<file path="config.mk">
export PLATFORM = ihp-sg13g2
export DESIGN_NAME = int_fp_acc
export DESIGN_NICKNAME = d
export VERILOG_FILES = /design/src/rtl/int_fp_acc.sv
export SDC_FILE = /design/constraint.sdc
export NUM_CORES = 1
export LEC_CHECK = 0
export BUFFER_PORTS_ARGS = -buffer_cell sg13g2_buf_2
export CORE_MARGIN = 20
export CORE_UTILIZATION = 60
export DETAILED_ROUTE_END_ITERATION = 8
export PLACE_DENSITY = 0.78
export SLEW_MARGIN = 5
export SYNTH_ARGS = -nofsm -noshare
export SYNTH_HDL_FRONTEND = slang
export SYNTH_SLANG_ARGS = --single-unit
</file>
<file path="constraint.sdc">
create_clock -name clk -period 5.6 [get_ports clk]
set_input_delay 0.84 -clock clk [delete_from_list [all_inputs] [get_ports clk]]
set_output_delay 0.84 -clock clk [all_outputs]
set_load 0.005 [all_outputs]
</file>
<file path="src/rtl/int_fp_acc.sv">
// Group accumulator for int_fp_mul products: saturating signed INT16 or FP16
// (flush-to-zero, round-to-nearest-even) sums, one result per in_last-terminated group.
module int_fp_acc (
  input  logic        clk,
  input  logic        rst,
  input  logic        mode,
  input  logic        in_valid,
  output logic        in_ready,
  input  logic [15:0] in_data,
  input  logic        in_err,
  input  logic        in_last,
  output logic        out_valid,
  input  logic        out_ready,
  output logic [15:0] out_data,
  output logic        out_err,
  output logic        out_ovf
);

  // state | meaning
  // IDLE  | accepting beats (INT beats accumulate here directly)
  // ALIGN | FP exponent compare and significand alignment
  // NORM  | FP add/sub, normalize, round, accumulator update
  // OUT   | group sum presented until out_ready
  typedef enum logic [1:0] {S_IDLE, S_ALIGN, S_NORM, S_OUT} state_t;

  state_t      state_q, state_d;
  logic [15:0] acc_q, acc_d;
  logic        err_q, err_d;
  logic        ovf_q, ovf_d;
  logic        first_q, first_d;
  logic        mode_q, mode_d;
  logic        last_q, last_d;
  logic [15:0] opa_q, opa_d;
  logic [15:0] opb_q, opb_d;
  logic        spc_q, spc_d;
  logic [15:0] spcv_q, spcv_d;
  logic        sgn_q, sgn_d;
  logic        sub_q, sub_d;
  logic [4:0]  exp_q, exp_d;
  logic [13:0] mant_l_q, mant_l_d;
  logic [13:0] mant_s_q, mant_s_d;

  logic        in_fire, mode_eff;
  logic [15:0] base;

  assign in_ready  = (state_q == S_IDLE) && !rst;
  assign out_valid = (state_q == S_OUT);
  assign out_data  = acc_q;
  assign out_err   = err_q;
  assign out_ovf   = ovf_q;
  assign in_fire   = in_valid && in_ready;
  assign mode_eff  = first_q ? mode : mode_q;
  assign base      = first_q ? 16'h0000 : acc_q;

  logic signed [16:0] isum;
  logic               int_ovf;
  logic [15:0]        int_res;

  always_comb begin
    isum    = $signed({base[15], base}) + $signed({in_data[15], in_data});
    int_ovf = isum[16] ^ isum[15];
    int_res = isum[15:0];
    if (int_ovf) int_res = isum[16] ? 16'h8000 : 16'h7FFF;
  end

  logic        a_s, b_s, a_zero, b_zero, a_inf, b_inf, a_nan, b_nan, a_big;
  logic [4:0]  a_e, b_e, dexp;
  logic [10:0] m_big, m_small;
  logic [40:0] shf;
  logic        spc_hit;
  logic [15:0] spc_val;

  always_comb begin
    a_s     = opa_q[15];
    b_s     = opb_q[15];
    a_e     = opa_q[14:10];
    b_e     = opb_q[14:10];
    a_zero  = (a_e == 5'd0);
    b_zero  = (b_e == 5'd0);
    a_inf   = (a_e == 5'h1F) && (opa_q[9:0] == 10'd0);
    b_inf   = (b_e == 5'h1F) && (opb_q[9:0] == 10'd0);
    a_nan   = (a_e == 5'h1F) && (opa_q[9:0] != 10'd0);
    b_nan   = (b_e == 5'h1F) && (opb_q[9:0] != 10'd0);
    a_big   = (opa_q[14:0] >= opb_q[14:0]);
    m_big   = a_big ? {1'b1, opa_q[9:0]} : {1'b1, opb_q[9:0]};
    m_small = a_big ? {1'b1, opb_q[9:0]} : {1'b1, opa_q[9:0]};
    dexp    = a_big ? (a_e - b_e) : (b_e - a_e);
    // 30 spare bits cover the largest normal-to-normal exponent gap
    shf     = {m_small, 30'b0} >> dexp;

    spc_hit = 1'b1;
    spc_val = 16'h0000;
    if (a_nan || b_nan)       spc_val = 16'h7E00;
    else if (a_inf && b_inf)  spc_val = (a_s != b_s) ? 16'h7E00 : opa_q;
    else if (a_inf)           spc_val = opa_q;
    else if (b_inf)           spc_val = opb_q;
    else if (a_zero && b_zero) spc_val = (a_s && b_s) ? 16'h8000 : 16'h0000;
    else if (a_zero)          spc_val = opb_q;
    else if (b_zero)          spc_val = opa_q;
    else                      spc_hit = 1'b0;
  end

  logic [14:0]       sum;
  logic [3:0]        lz;
  logic [13:0]       nrm;
  logic signed [6:0] e_pre, e_rnd;
  logic              rnd_up;
  logic [11:0]       m_rnd;
  logic [15:0]       fp_res;
  logic              fp_ovf;

  always_comb begin
    sum = sub_q ? ({1'b0, mant_l_q} - {1'b0, mant_s_q})
                : ({1'b0, mant_l_q} + {1'b0, mant_s_q});
    lz = 4'd0;
    for (int i = 0; i < 14; i++) begin
      if (sum[i]) lz = 4'(13 - i);
    end
    if (sum[14]) begin
      nrm   = {sum[14:2], sum[1] | sum[0]};
      e_pre = $signed({2'b00, exp_q}) + 7'sd1;
    end else begin
      nrm   = sum[13:0] << lz;
      e_pre = $signed({2'b00, exp_q}) - $signed({3'b000, lz});
    end
    rnd_up = nrm[2] & (nrm[3] | nrm[1] | nrm[0]);
    m_rnd  = {1'b0, nrm[13:3]} + {11'b0, rnd_up};
    e_rnd  = m_rnd[11] ? (e_pre + 7'sd1) : e_pre;
    fp_ovf = 1'b0;
    if (sum == 15'd0)          fp_res = 16'h0000;
    else if (e_pre <= 7'sd0)   fp_res = {sgn_q, 15'h0000};
    else if (e_rnd >= 7'sd31) begin
      fp_res = {sgn_q, 15'h7C00};
      fp_ovf = 1'b1;
    end else begin
      fp_res = {sgn_q, e_rnd[4:0], m_rnd[11] ? m_rnd[10:1] : m_rnd[9:0]};
    end
  end

  always_comb begin
    state_d  = state_q;
    acc_d    = acc_q;
    err_d    = err_q;
    ovf_d    = ovf_q;
    first_d  = first_q;
    mode_d   = mode_q;
    last_d   = last_q;
    opa_d    = opa_q;
    opb_d    = opb_q;
    spc_d    = spc_q;
    spcv_d   = spcv_q;
    sgn_d    = sgn_q;
    sub_d    = sub_q;
    exp_d    = exp_q;
    mant_l_d = mant_l_q;
    mant_s_d = mant_s_q;
    case (state_q)
      S_IDLE: begin
        if (in_fire) begin
          first_d = 1'b0;
          mode_d  = mode_eff;
          last_d  = in_last;
          err_d   = (first_q ? 1'b0 : err_q) | in_err;
          ovf_d   = first_q ? 1'b0 : ovf_q;
          if (!mode_eff) begin
            acc_d   = int_res;
            ovf_d   = (first_q ? 1'b0 : ovf_q) | int_ovf;
            state_d = in_last ? S_OUT : S_IDLE;
          end else begin
            opa_d   = base;
            opb_d   = in_data;
            state_d = S_ALIGN;
          end
        end
      end
      S_ALIGN: begin
        spc_d    = spc_hit;
        spcv_d   = spc_val;
        sgn_d    = a_big ? a_s : b_s;
        sub_d    = a_s ^ b_s;
        exp_d    = a_big ? a_e : b_e;
        mant_l_d = {m_big, 3'b000};
        mant_s_d = {shf[40:28], shf[27] | (|shf[26:0])};
        state_d  = S_NORM;
      end
      S_NORM: begin
        acc_d   = spc_q ? spcv_q : fp_res;
        ovf_d   = ovf_q | (~spc_q & fp_ovf);
        state_d = last_q ? S_OUT : S_IDLE;
      end
      S_OUT: begin
        if (out_ready) begin
          state_d = S_IDLE;
          first_d = 1'b1;
        end
      end
      default: state_d = S_IDLE;
    endcase
  end

  always_ff @(posedge clk or posedge rst) begin
    if (rst) begin
      state_q  <= S_IDLE;
      acc_q    <= 16'h0000;
      err_q    <= 1'b0;
      ovf_q    <= 1'b0;
      first_q  <= 1'b1;
      mode_q   <= 1'b0;
      last_q   <= 1'b0;
      opa_q    <= 16'h0000;
      opb_q    <= 16'h0000;
      spc_q    <= 1'b0;
      spcv_q   <= 16'h0000;
      sgn_q    <= 1'b0;
      sub_q    <= 1'b0;
      exp_q    <= 5'd0;
      mant_l_q <= 14'd0;
      mant_s_q <= 14'd0;
    end else begin
      state_q  <= state_d;
      acc_q    <= acc_d;
      err_q    <= err_d;
      ovf_q    <= ovf_d;
      first_q  <= first_d;
      mode_q   <= mode_d;
      last_q   <= last_d;
      opa_q    <= opa_d;
      opb_q    <= opb_d;
      spc_q    <= spc_d;
      spcv_q   <= spcv_d;
      sgn_q    <= sgn_d;
      sub_q    <= sub_d;
      exp_q    <= exp_d;
      mant_l_q <= mant_l_d;
      mant_s_q <= mant_s_d;
    end
  end

endmodule
</file>
==> impl_metrics.ini, run 1 <==
[status]
outcome = finished with violations
failed_checks = max-fanout violations

[clock_tree]
cts_num_sinks = 104
insertion_delay_ps = 300
root_buffer = buf_8
path_clk_slew_ps = 30
cts_tree = done
clockBufferDepth = 2
htreeDepth = 4
cts_resized = 0
cts_buffers = 17
cts_hold_buf = 0
cts_setup_buffers = 0

[drt]
drt_first_pass_iters = 5
final_antenna_net_count = 0
dr.first_iter.drc_count = 931
drc = 0
wl_per_cell_um = 27.5
avgViaCountPerCell = 7.25
wirelength_um = 44700
via_count = 11800

[synth]
synth.area.top_cells = dfrbpq_1, o21ai_1, nand2_1
ys_warn_count = 1
synth.distinct_cells = 38
yosys.area.top_type = dfrbpq_1
synth_area_sq_mm = 0.0203
synth_top_area_share_pct = 25.1
synth_ff_type = dfrbpq_1
synth-simple-area-share_pct = 29.5
synth_compound_area_share_pct = 22.9
postSynthCellCount = 1665
synth.net_count = 1688
avgSynthCellArea_sq_um = 12.2
ys_seq_area_share_pct = 25.1
synth_comb_area_leader = simple AND/OR/NAND/NOR gates
ys_ff_latch = 104
synth-xor-area-share_pct = 4.43
synth.area.mux_share_pct = 5.25

[place]
gp_congestion = 0.524
numPortBuffers = 42
place_hpwl_um = 36100

[sta]
period_share_pct = 79.7
grt_setup_unrepaired = false
setup-tns-final_ps = 0
drv_fanout = 1
report.final.slew_viol_count = 0
max_slew_margin_pct = 74.4
period_needed_ps = 4460
timing.fmax_ghz = 0.224
hold_viol_final = 0
clock_skew_ps = 5.16
tightest_slew_ps = 641
finalSetupViolCount = 0

[setup_path]
worst_path_largest_cell_delay_ps = 570
critPathSlowestCell = nor4_1
path_max_fanout = 8
startpoint_type = flop
cp.buffers_inverters = 2
critPathTopFamily = simple AND/OR/NAND/NOR gates
cp-startpoint = mant_s_q[5]
worstSetupPathType = reg2reg
end_kind = flop
cp_data_arrival_time_ps = 4620
path_common_cell = o21ai_1
rr_startpoint = mant_s_q[5]
worstPathCellList = buf_1 -> xor2_1 -> nor2_2 -> a221oi_1 -> o21ai_1 -> or3_1 -> a221oi_1 -> nand2_2 -> nor4_1 -> nor2_1 -> and2_1 -> nor4_1 -> o21ai_1 -> nor3_2 -> and3_2 -> nor2_2 -> or4_1 -> buf_1 -> o21ai_1
required_ps = 5760

[grt]
grt_max_degree = 17
overflow = 0
grt_pass1_vias = 10900
antenna_found_initial = 0
grt_pass1_wl_um = 70400
grt.total_usage_pct = 11.5

[hold_path]
min_from = sgn_q
hold_class = reg2reg

[cells_and_area]
drive_above_1_share_pct = 4.68
nNetsFinal = 1641
fill_cells = 1845
syn2layout_area_growth_pct = -0.366
antennaDiodeCount = 0

[job]
cap_violations = 0

[floorplan]
pin_count = 43
taps = 0
core_sq_mm = 0.0326
die_area_sq_mm = 0.0502
chipHeight_um = 224
start_util_pct = 62.3
row_count = 47
fp.dieW_um = 224
-- worst paths after layout --
kind	end	cells past startpoint	slack, ps
hold / removal	sgn_q	2	290
setup reg to reg	out_data[2]	19	1140
setup / recovery	out_data[2]	19	1140
hold reg to reg	sgn_q	2	290
max in group asynchronous	mant_l_q[4]	7	3440
min in group asynchronous	mode_q	2	920
-- cell type report --
class | instances | area (sq um) | area share, %
Multi-Input combinational cell | 1247 | 12600 | 62.3
Sequential cell | 104 | 5090 | 25.2
Clock inverter | 8 | 43.5 | 0.215
Timing Repair Buffer | 168 | 1300 | 6.40
Clock buffer | 17 | 749 | 3.70
Inverter | 80 | 435 | 2.15
-- sequential cells by signal, summed over array words and instances (netlist names) --
name and flops:
first_q 1, spcv_q 16, state_q 2, mant_l_q 11, out_ovf 1, mode_q 1
mant_s_q 14, sgn_q 1, sub_q 1, out_err 1, out_data 16, opb_q 16
spc_q 1, exp_q 5, last_q 1, opa_q 16
-- logic make-up after synthesis --
kind of cell,count (synthesis)
simple gates,683
flops,104
buf+inv,314
xor+xnor,62
compound gates,452
mux,50
-- cell usage after synthesis (12+ instances only) --
master,instances
xnor2_1,47
and2_1,45
o21ai_1,197
buf_8,16
or4_1,12
inv_1,80
nor2b_1,31
buf_1,174
nor4_1,26
xor2_1,15
nor3_1,36
a21oi_1,113
a221oi_1,63
mux2_1,42
a21o_1,36
nand2b_1,50
a22oi_1,41
nand4_1,31
nand3_1,54
or2_1,26
and3_1,13
buf_4,16
nor2_1,124
dfrbpq_1,104
nand2_1,199
buf_2,27
-- layout by cell type, fill, tap and decap left out, types with 41 or more instances in the layout --
cell type	instances
nand2_1	199
o21ai_1	197
buf_1	126
nor2_1	124
a21oi_1	113
dfrbpq_1	104
inv_1	88
a221oi_1	63
nand3_1	54
nand2b_1	50
xnor2_1	47
and2_1	45
mux2_1	42
buf_2	42
a22oi_1	41
-- worst reg2reg max path: cells and delay by family, from the launching register on --
kind / cells / stage delay (ps)
simple gates: 11 / 2390
flops: 1 / 220
buf+inv: 2 / 320
compound gates: 5 / 1110
xor+xnor: 1 / 290
-- stage by stage --
step | instances | utilization (%) | setup slack [ps] | hold WS, ps | instance area (sq um)
floorplan | 1665 | - | 2270 | 262 | 20300
global placement | 1599 | 59.7 | 1520 | 275 | 19400
detailed placement | 1599 | 59.7 | 1280 | 281 | 19400
CTS | 1624 | 62.1 | 1250 | 290 | 20200
global route | 1624 | 62.1 | 764 | 315 | 20200
finish | 1624 | 62.1 | 1140 | 291 | 20200
-- metal layers --
| metal | track usage [%] | up-vias | wire length, um |
|---|---|---|---|
| Metal5 | 0 | - | 108 |
| Metal4 | 0.391 | 17 | 3370 |
| Metal3 | 17.9 | 561 | 19900 |
| Metal2 | 29.1 | 5490 | 21300 |
| Metal1 | - | 5706 | - |
Power of run 1 is not shown: default switching activity piles up to over one toggle a cycle in this logic, so the estimate is an artifact.
==> run 2, diff against run 1 <==
Clock period 5.6 ns to 4.2 ns, I/O delays scaled along.
==> run 2 against run 1 <==
The flow still finishes with violations (max-fanout violations). Non-clock buffer count rose by 21. Sequential share of layout area fell by 0.25 points. Flip-flop and latch count did not move. First-iteration DRC count fell by 3.7%. Global-route usage rose by 0.10 points. Setup slack got worse by 900 ps. Final cell count rose by 1.3%. Critical path type unchanged. Largest cell class unchanged.
==> impl_metrics.ini, run 2 (synthesis gave the netlist of run 1 again) <==
[status]
outcome = finished with violations
failed_checks = max-fanout violations

[floorplan]
fp.dieW_um = 224
chipHeight_um = 224
row_count = 47
core_sq_mm = 0.0326
die_area_sq_mm = 0.0502
taps = 0
pin_count = 43
start_util_pct = 62.3

[clock_tree]
cts_num_sinks = 104
clockBufferDepth = 2
cts_buffers = 17
cts_hold_buf = 0
cts_tree = done
insertion_delay_ps = 310
path_clk_slew_ps = 30
root_buffer = buf_8
htreeDepth = 4

[setup_path]
worstPathCellList = buf_1 -> a22oi_1 -> o21ai_1 -> a21oi_2 -> o21ai_1 -> a21o_1 -> a22oi_1 -> nor4_1 -> buf_1 -> nand2_1 -> mux4_1 -> a221oi_1 -> buf_2 -> o21ai_1 -> nor3_2 -> buf_1 -> a21oi_1 -> nor2b_1 -> or4_1 -> buf_1 -> o21ai_1
end_kind = flop
path_max_fanout = 8
cp.buffers_inverters = 5
critPathSlowestCell = nor4_1
cp_data_arrival_time_ps = 4140
startpoint_type = flop
critPathTopFamily = compound AO/OA/AOI/OAI gates
worst_path_largest_cell_delay_ps = 390
worstSetupPathType = reg2reg
required_ps = 4380

[cells_and_area]
layout_commonest_cell = nand2_1
syn2layout_area_growth_pct = 0.617
fill_cells = 1815
drive_above_1_share_pct = 5.23
final_cell_mix = nand2_1, o21ai_1, buf_1
nNetsFinal = 1662
antennaDiodeCount = 0

[drt]
wl_per_cell_um = 27.4
wirelength_um = 45100
drc = 0
via_count = 11700
avgViaCountPerCell = 7.12
drt_first_pass_iters = 5
dr.first_iter.drc_count = 897
final_antenna_net_count = 0

[sta]
clock_skew_ps = 10.6
tightest_slew_ps = 471
max_slew_margin_pct = 81.2
report.final.slew_viol_count = 0
period_needed_ps = 3960
whs_ps = 285
drv_fanout = 1
finalSetupViolCount = 0
period_share_pct = 94.4
hold_viol_final = 0
setup-tns-final_ps = 0
timing.fmax_ghz = 0.252

[job]
cap_violations = 0

[grt]
overflow = 0
grt.total_usage_pct = 11.6
grt_pass1_vias = 11100
grt_pass1_wl_um = 70900
grt_max_degree = 17
antenna_found_initial = 0

[place]
place_hpwl_um = 36200
numPortBuffers = 42
gp_congestion = 0.551

[hold_path]
hold_class = reg2reg
==> run 2: changes by cell type in the layout (fill, tap and decap cells not counted) <==
cell	change
nor4_1	-2
nor3_1	-2
nor4_2	+2
nor3_2	+2
buf_1	+15
buf_2	+6
==> run 2: routing by layer <==
layer   wire length, um  up-vias  global-route usage [%]
Metal4             3080       12                   0.556
Metal5               58        -                       0
Metal3            20300      535                    18.4
Metal2            21700     5415                    28.9
Metal1                -     5755                       -
==> run 2: repair_timing <==
item,CTS,global route
setup buffers,0,12
endpoints found under the setup margin,0,14
gates resized for setup,0,4
==> run 2: final timing paths <==
check | cells after the start | slack [ps] | end | from
max | 21 | 240 | out_data[8] | mant_l_q[4]
min | 2 | 280 | mant_s_q[12] | mant_s_q[12]
max reg2reg | 21 | 240 | out_data[8] | mant_l_q[4]
min reg2reg | 2 | 280 | mant_s_q[12] | mant_s_q[12]
max in group asynchronous | 6 | 2620 | opa_q[10] | rst
min in group asynchronous | 2 | 680 | spcv_q[11] | rst
==> run 2: worst register-to-register path, stage by stage, from the launching register on <==
cell      delay (ps)
dfrbpq_1         220
buf_1            190
a22oi_1          100
o21ai_1          190
a21oi_2          190
o21ai_1          250
a21o_1           170
a22oi_1           90
nor4_1           390
buf_1            250
nand2_1          210
mux4_1           220
a221oi_1         150
buf_2            130
o21ai_1           80
nor3_2           120
buf_1            160
a21oi_1          120
nor2b_1          100
or4_1            180
buf_1            230
o21ai_1          110
==> run 2: metrics by stage <==
| step | area, sq um | worst slack, ps | std cells | util, % |
|---|---|---|---|---|
| CTS | 20300 | 133 | 1633 | 62.3 |
| global route | 20400 | -0.833 | 1645 | 62.7 |
| floorplan | 20300 | 868 | 1665 | - |
| detailed placement | 19500 | 133 | 1608 | 59.9 |
| finish | 20400 | 236 | 1645 | 62.7 |
| global placement | 19500 | 265 | 1608 | 59.9 |
==> run 2: area by class of cell <==
type / instances / area (sq um) / share of cell area [%]
clock buffer: 17 / 749 / 3.67
clock inverter: 8 / 43.5 / 0.213
multi-input combinational: 1247 / 12700 / 61.9
timing repair buffer: 189 / 1460 / 7.14
sequential: 104 / 5090 / 24.9
inverter: 80 / 435 / 2.13
Power of run 2 is left out for the same reason.
==> run 3, diff against run 2 <==
Settings changed: HOLD_SLACK_MARGIN from default to 0.12, PLACE_DENSITY 0.78 to 0.9.
==> run 3 against run 2 <==
The flow still finishes with violations (max-fanout violations). Register-to-register slack got worse by 30 ps. Die area did not move. Setup slack got worse by 31 ps. Fmax fell by 0.78%. Critical path depth fell by 1. Core utilization rose by 0.25 points. Hold slack improved by 9.6 ps. Sequential share of layout area fell by 0.097 points. Clock skew rose by 1.4 ps. Non-clock buffer count rose by 9. Via count rose by 5.0%. Critical path type unchanged. Critical endpoint is now out_data[9]. Largest cell class unchanged.
==> impl_metrics.ini, run 3 (synthesis gave the netlist of run 1 again) <==
[status]
outcome = finished with violations
failed_checks = max-fanout violations

[grt]
overflow = 0
grt_max_degree = 17
grt_pass1_vias = 11200
grt.total_usage_pct = 11.9
antenna_found_initial = 0
grt_pass1_wl_um = 73100

[drt]
wirelength_um = 46500
via_count = 12300
drc = 0
wl_metal3_um = 19500
avgViaCountPerCell = 7.44
metal2_length_um = 21500
metal4WireLength_um = 5390
final_antenna_net_count = 0
wl_per_cell_um = 28.1
drt_first_pass_iters = 5
dr.first_iter.drc_count = 1079

[floorplan]
row_count = 47
start_util_pct = 62.3
core_sq_mm = 0.0326
fp.dieW_um = 224
taps = 0
pin_count = 43
die_area_sq_mm = 0.0502
chipHeight_um = 224

[sta]
hold_viol_final = 0
setup_slack_ps = 205
max_slew_margin_pct = 84.4
clock_skew_ps = 12.0
report.final.slew_viol_count = 0
timing.fmax_ghz = 0.250
tightest_slew_ps = 391
finalSetupViolCount = 0
period_share_pct = 95.1
period_needed_ps = 3990
drv_fanout = 1

[setup_path]
required_ps = 4370
cp_data_arrival_time_ps = 4160
worstSetupPathType = reg2reg
startpoint_type = flop
worstRegToRegCells = 20
path_max_fanout = 7
end_kind = flop

[clock_tree]
clockBufferDepth = 2
cts_hold_buf = 0
cts_tree = done
cts_num_sinks = 104
insertion_delay_ps = 300
cts_buffers = 17
root_buffer = buf_8
htreeDepth = 4
path_clk_slew_ps = 30

[cells_and_area]
final_cell_mix = nand2_1, o21ai_1, buf_1
fin_util_pct = 63.0
layout_commonest_cell = nand2_1
fill_cells = 1675
nNetsFinal = 1671
drive_above_1_share_pct = 5.44
syn2layout_area_growth_pct = 1.01
antennaDiodeCount = 0

[hold_path]
holdPathStages = 2
hold_class = reg2reg

[place]
pre_cts_ws_ps = 145
numPortBuffers = 42
gp_congestion = 0.541
place_hpwl_um = 36500

[job]
cap_violations = 0
[run 3: timing repair]
item | CTS | global route
setup buffers | 0 | 19
gates resized for setup | 0 | 7
endpoints found under the setup margin | 0 | 15
[run 3: metrics by stage]
step,std cells,area [sq um],TNS [ps],hold WS (ps)
CTS,1635,20300,0,290
global route,1654,20500,-101,311
floorplan,1665,20300,0,262
finish,1654,20500,0,294
detailed placement,1610,19500,0,282
global placement,1610,19500,0,273
[run 3: layout make-up]
| class | instances | area (sq um) | area share, % |
|---|---|---|---|
| multi-input cells | 1247 | 12700 | 61.7 |
| repair buffers | 198 | 1530 | 7.45 |
| flip-flops and latches | 104 | 5090 | 24.8 |
| inverters | 80 | 435 | 2.12 |
| clock inverters | 8 | 43.5 | 0.212 |
| clock buffers | 17 | 749 | 3.65 |
[run 3: path summary, 6_finish.rpt]
check | startpoint | to | slack, ps
max | mant_s_q[2] | out_data[9] | 210
min | spcv_q[6] | spcv_q[6] | 290
max reg2reg | mant_s_q[2] | out_data[9] | 210
min reg2reg | spcv_q[6] | spcv_q[6] | 290
max in group asynchronous | rst | mant_s_q[13] | 2500
min in group asynchronous | rst | out_data[9] | 700
[run 3: routing by layer]
metal   GRT usage (%)  share of wire [%]  vias up
Metal5         0.0752               0.33        -
Metal4           1.13                 12       21
Metal3           17.4                 42      920
Metal2           30.8                 46     5590
Metal1              -                  -     5771
[run 3: worst max-delay path, stage by stage, from the launching register on]
cell and delay [ps]:
dfrbpq_1 240, nor3_2 210, a221oi_1 160, o21ai_1 310, a21o_1 160, nand4_1 310, a221oi_1 240, a221oi_1 140
or3_2 280, buf_1 160, buf_1 140, nor2_1 140, a221oi_1 120, and4_1 140, or2_1 160, nor2_1 150
and3_2 210, nor2_2 40, or4_1 250, buf_1 170, o21ai_1 130
Power of run 3 is left out for the same reason.
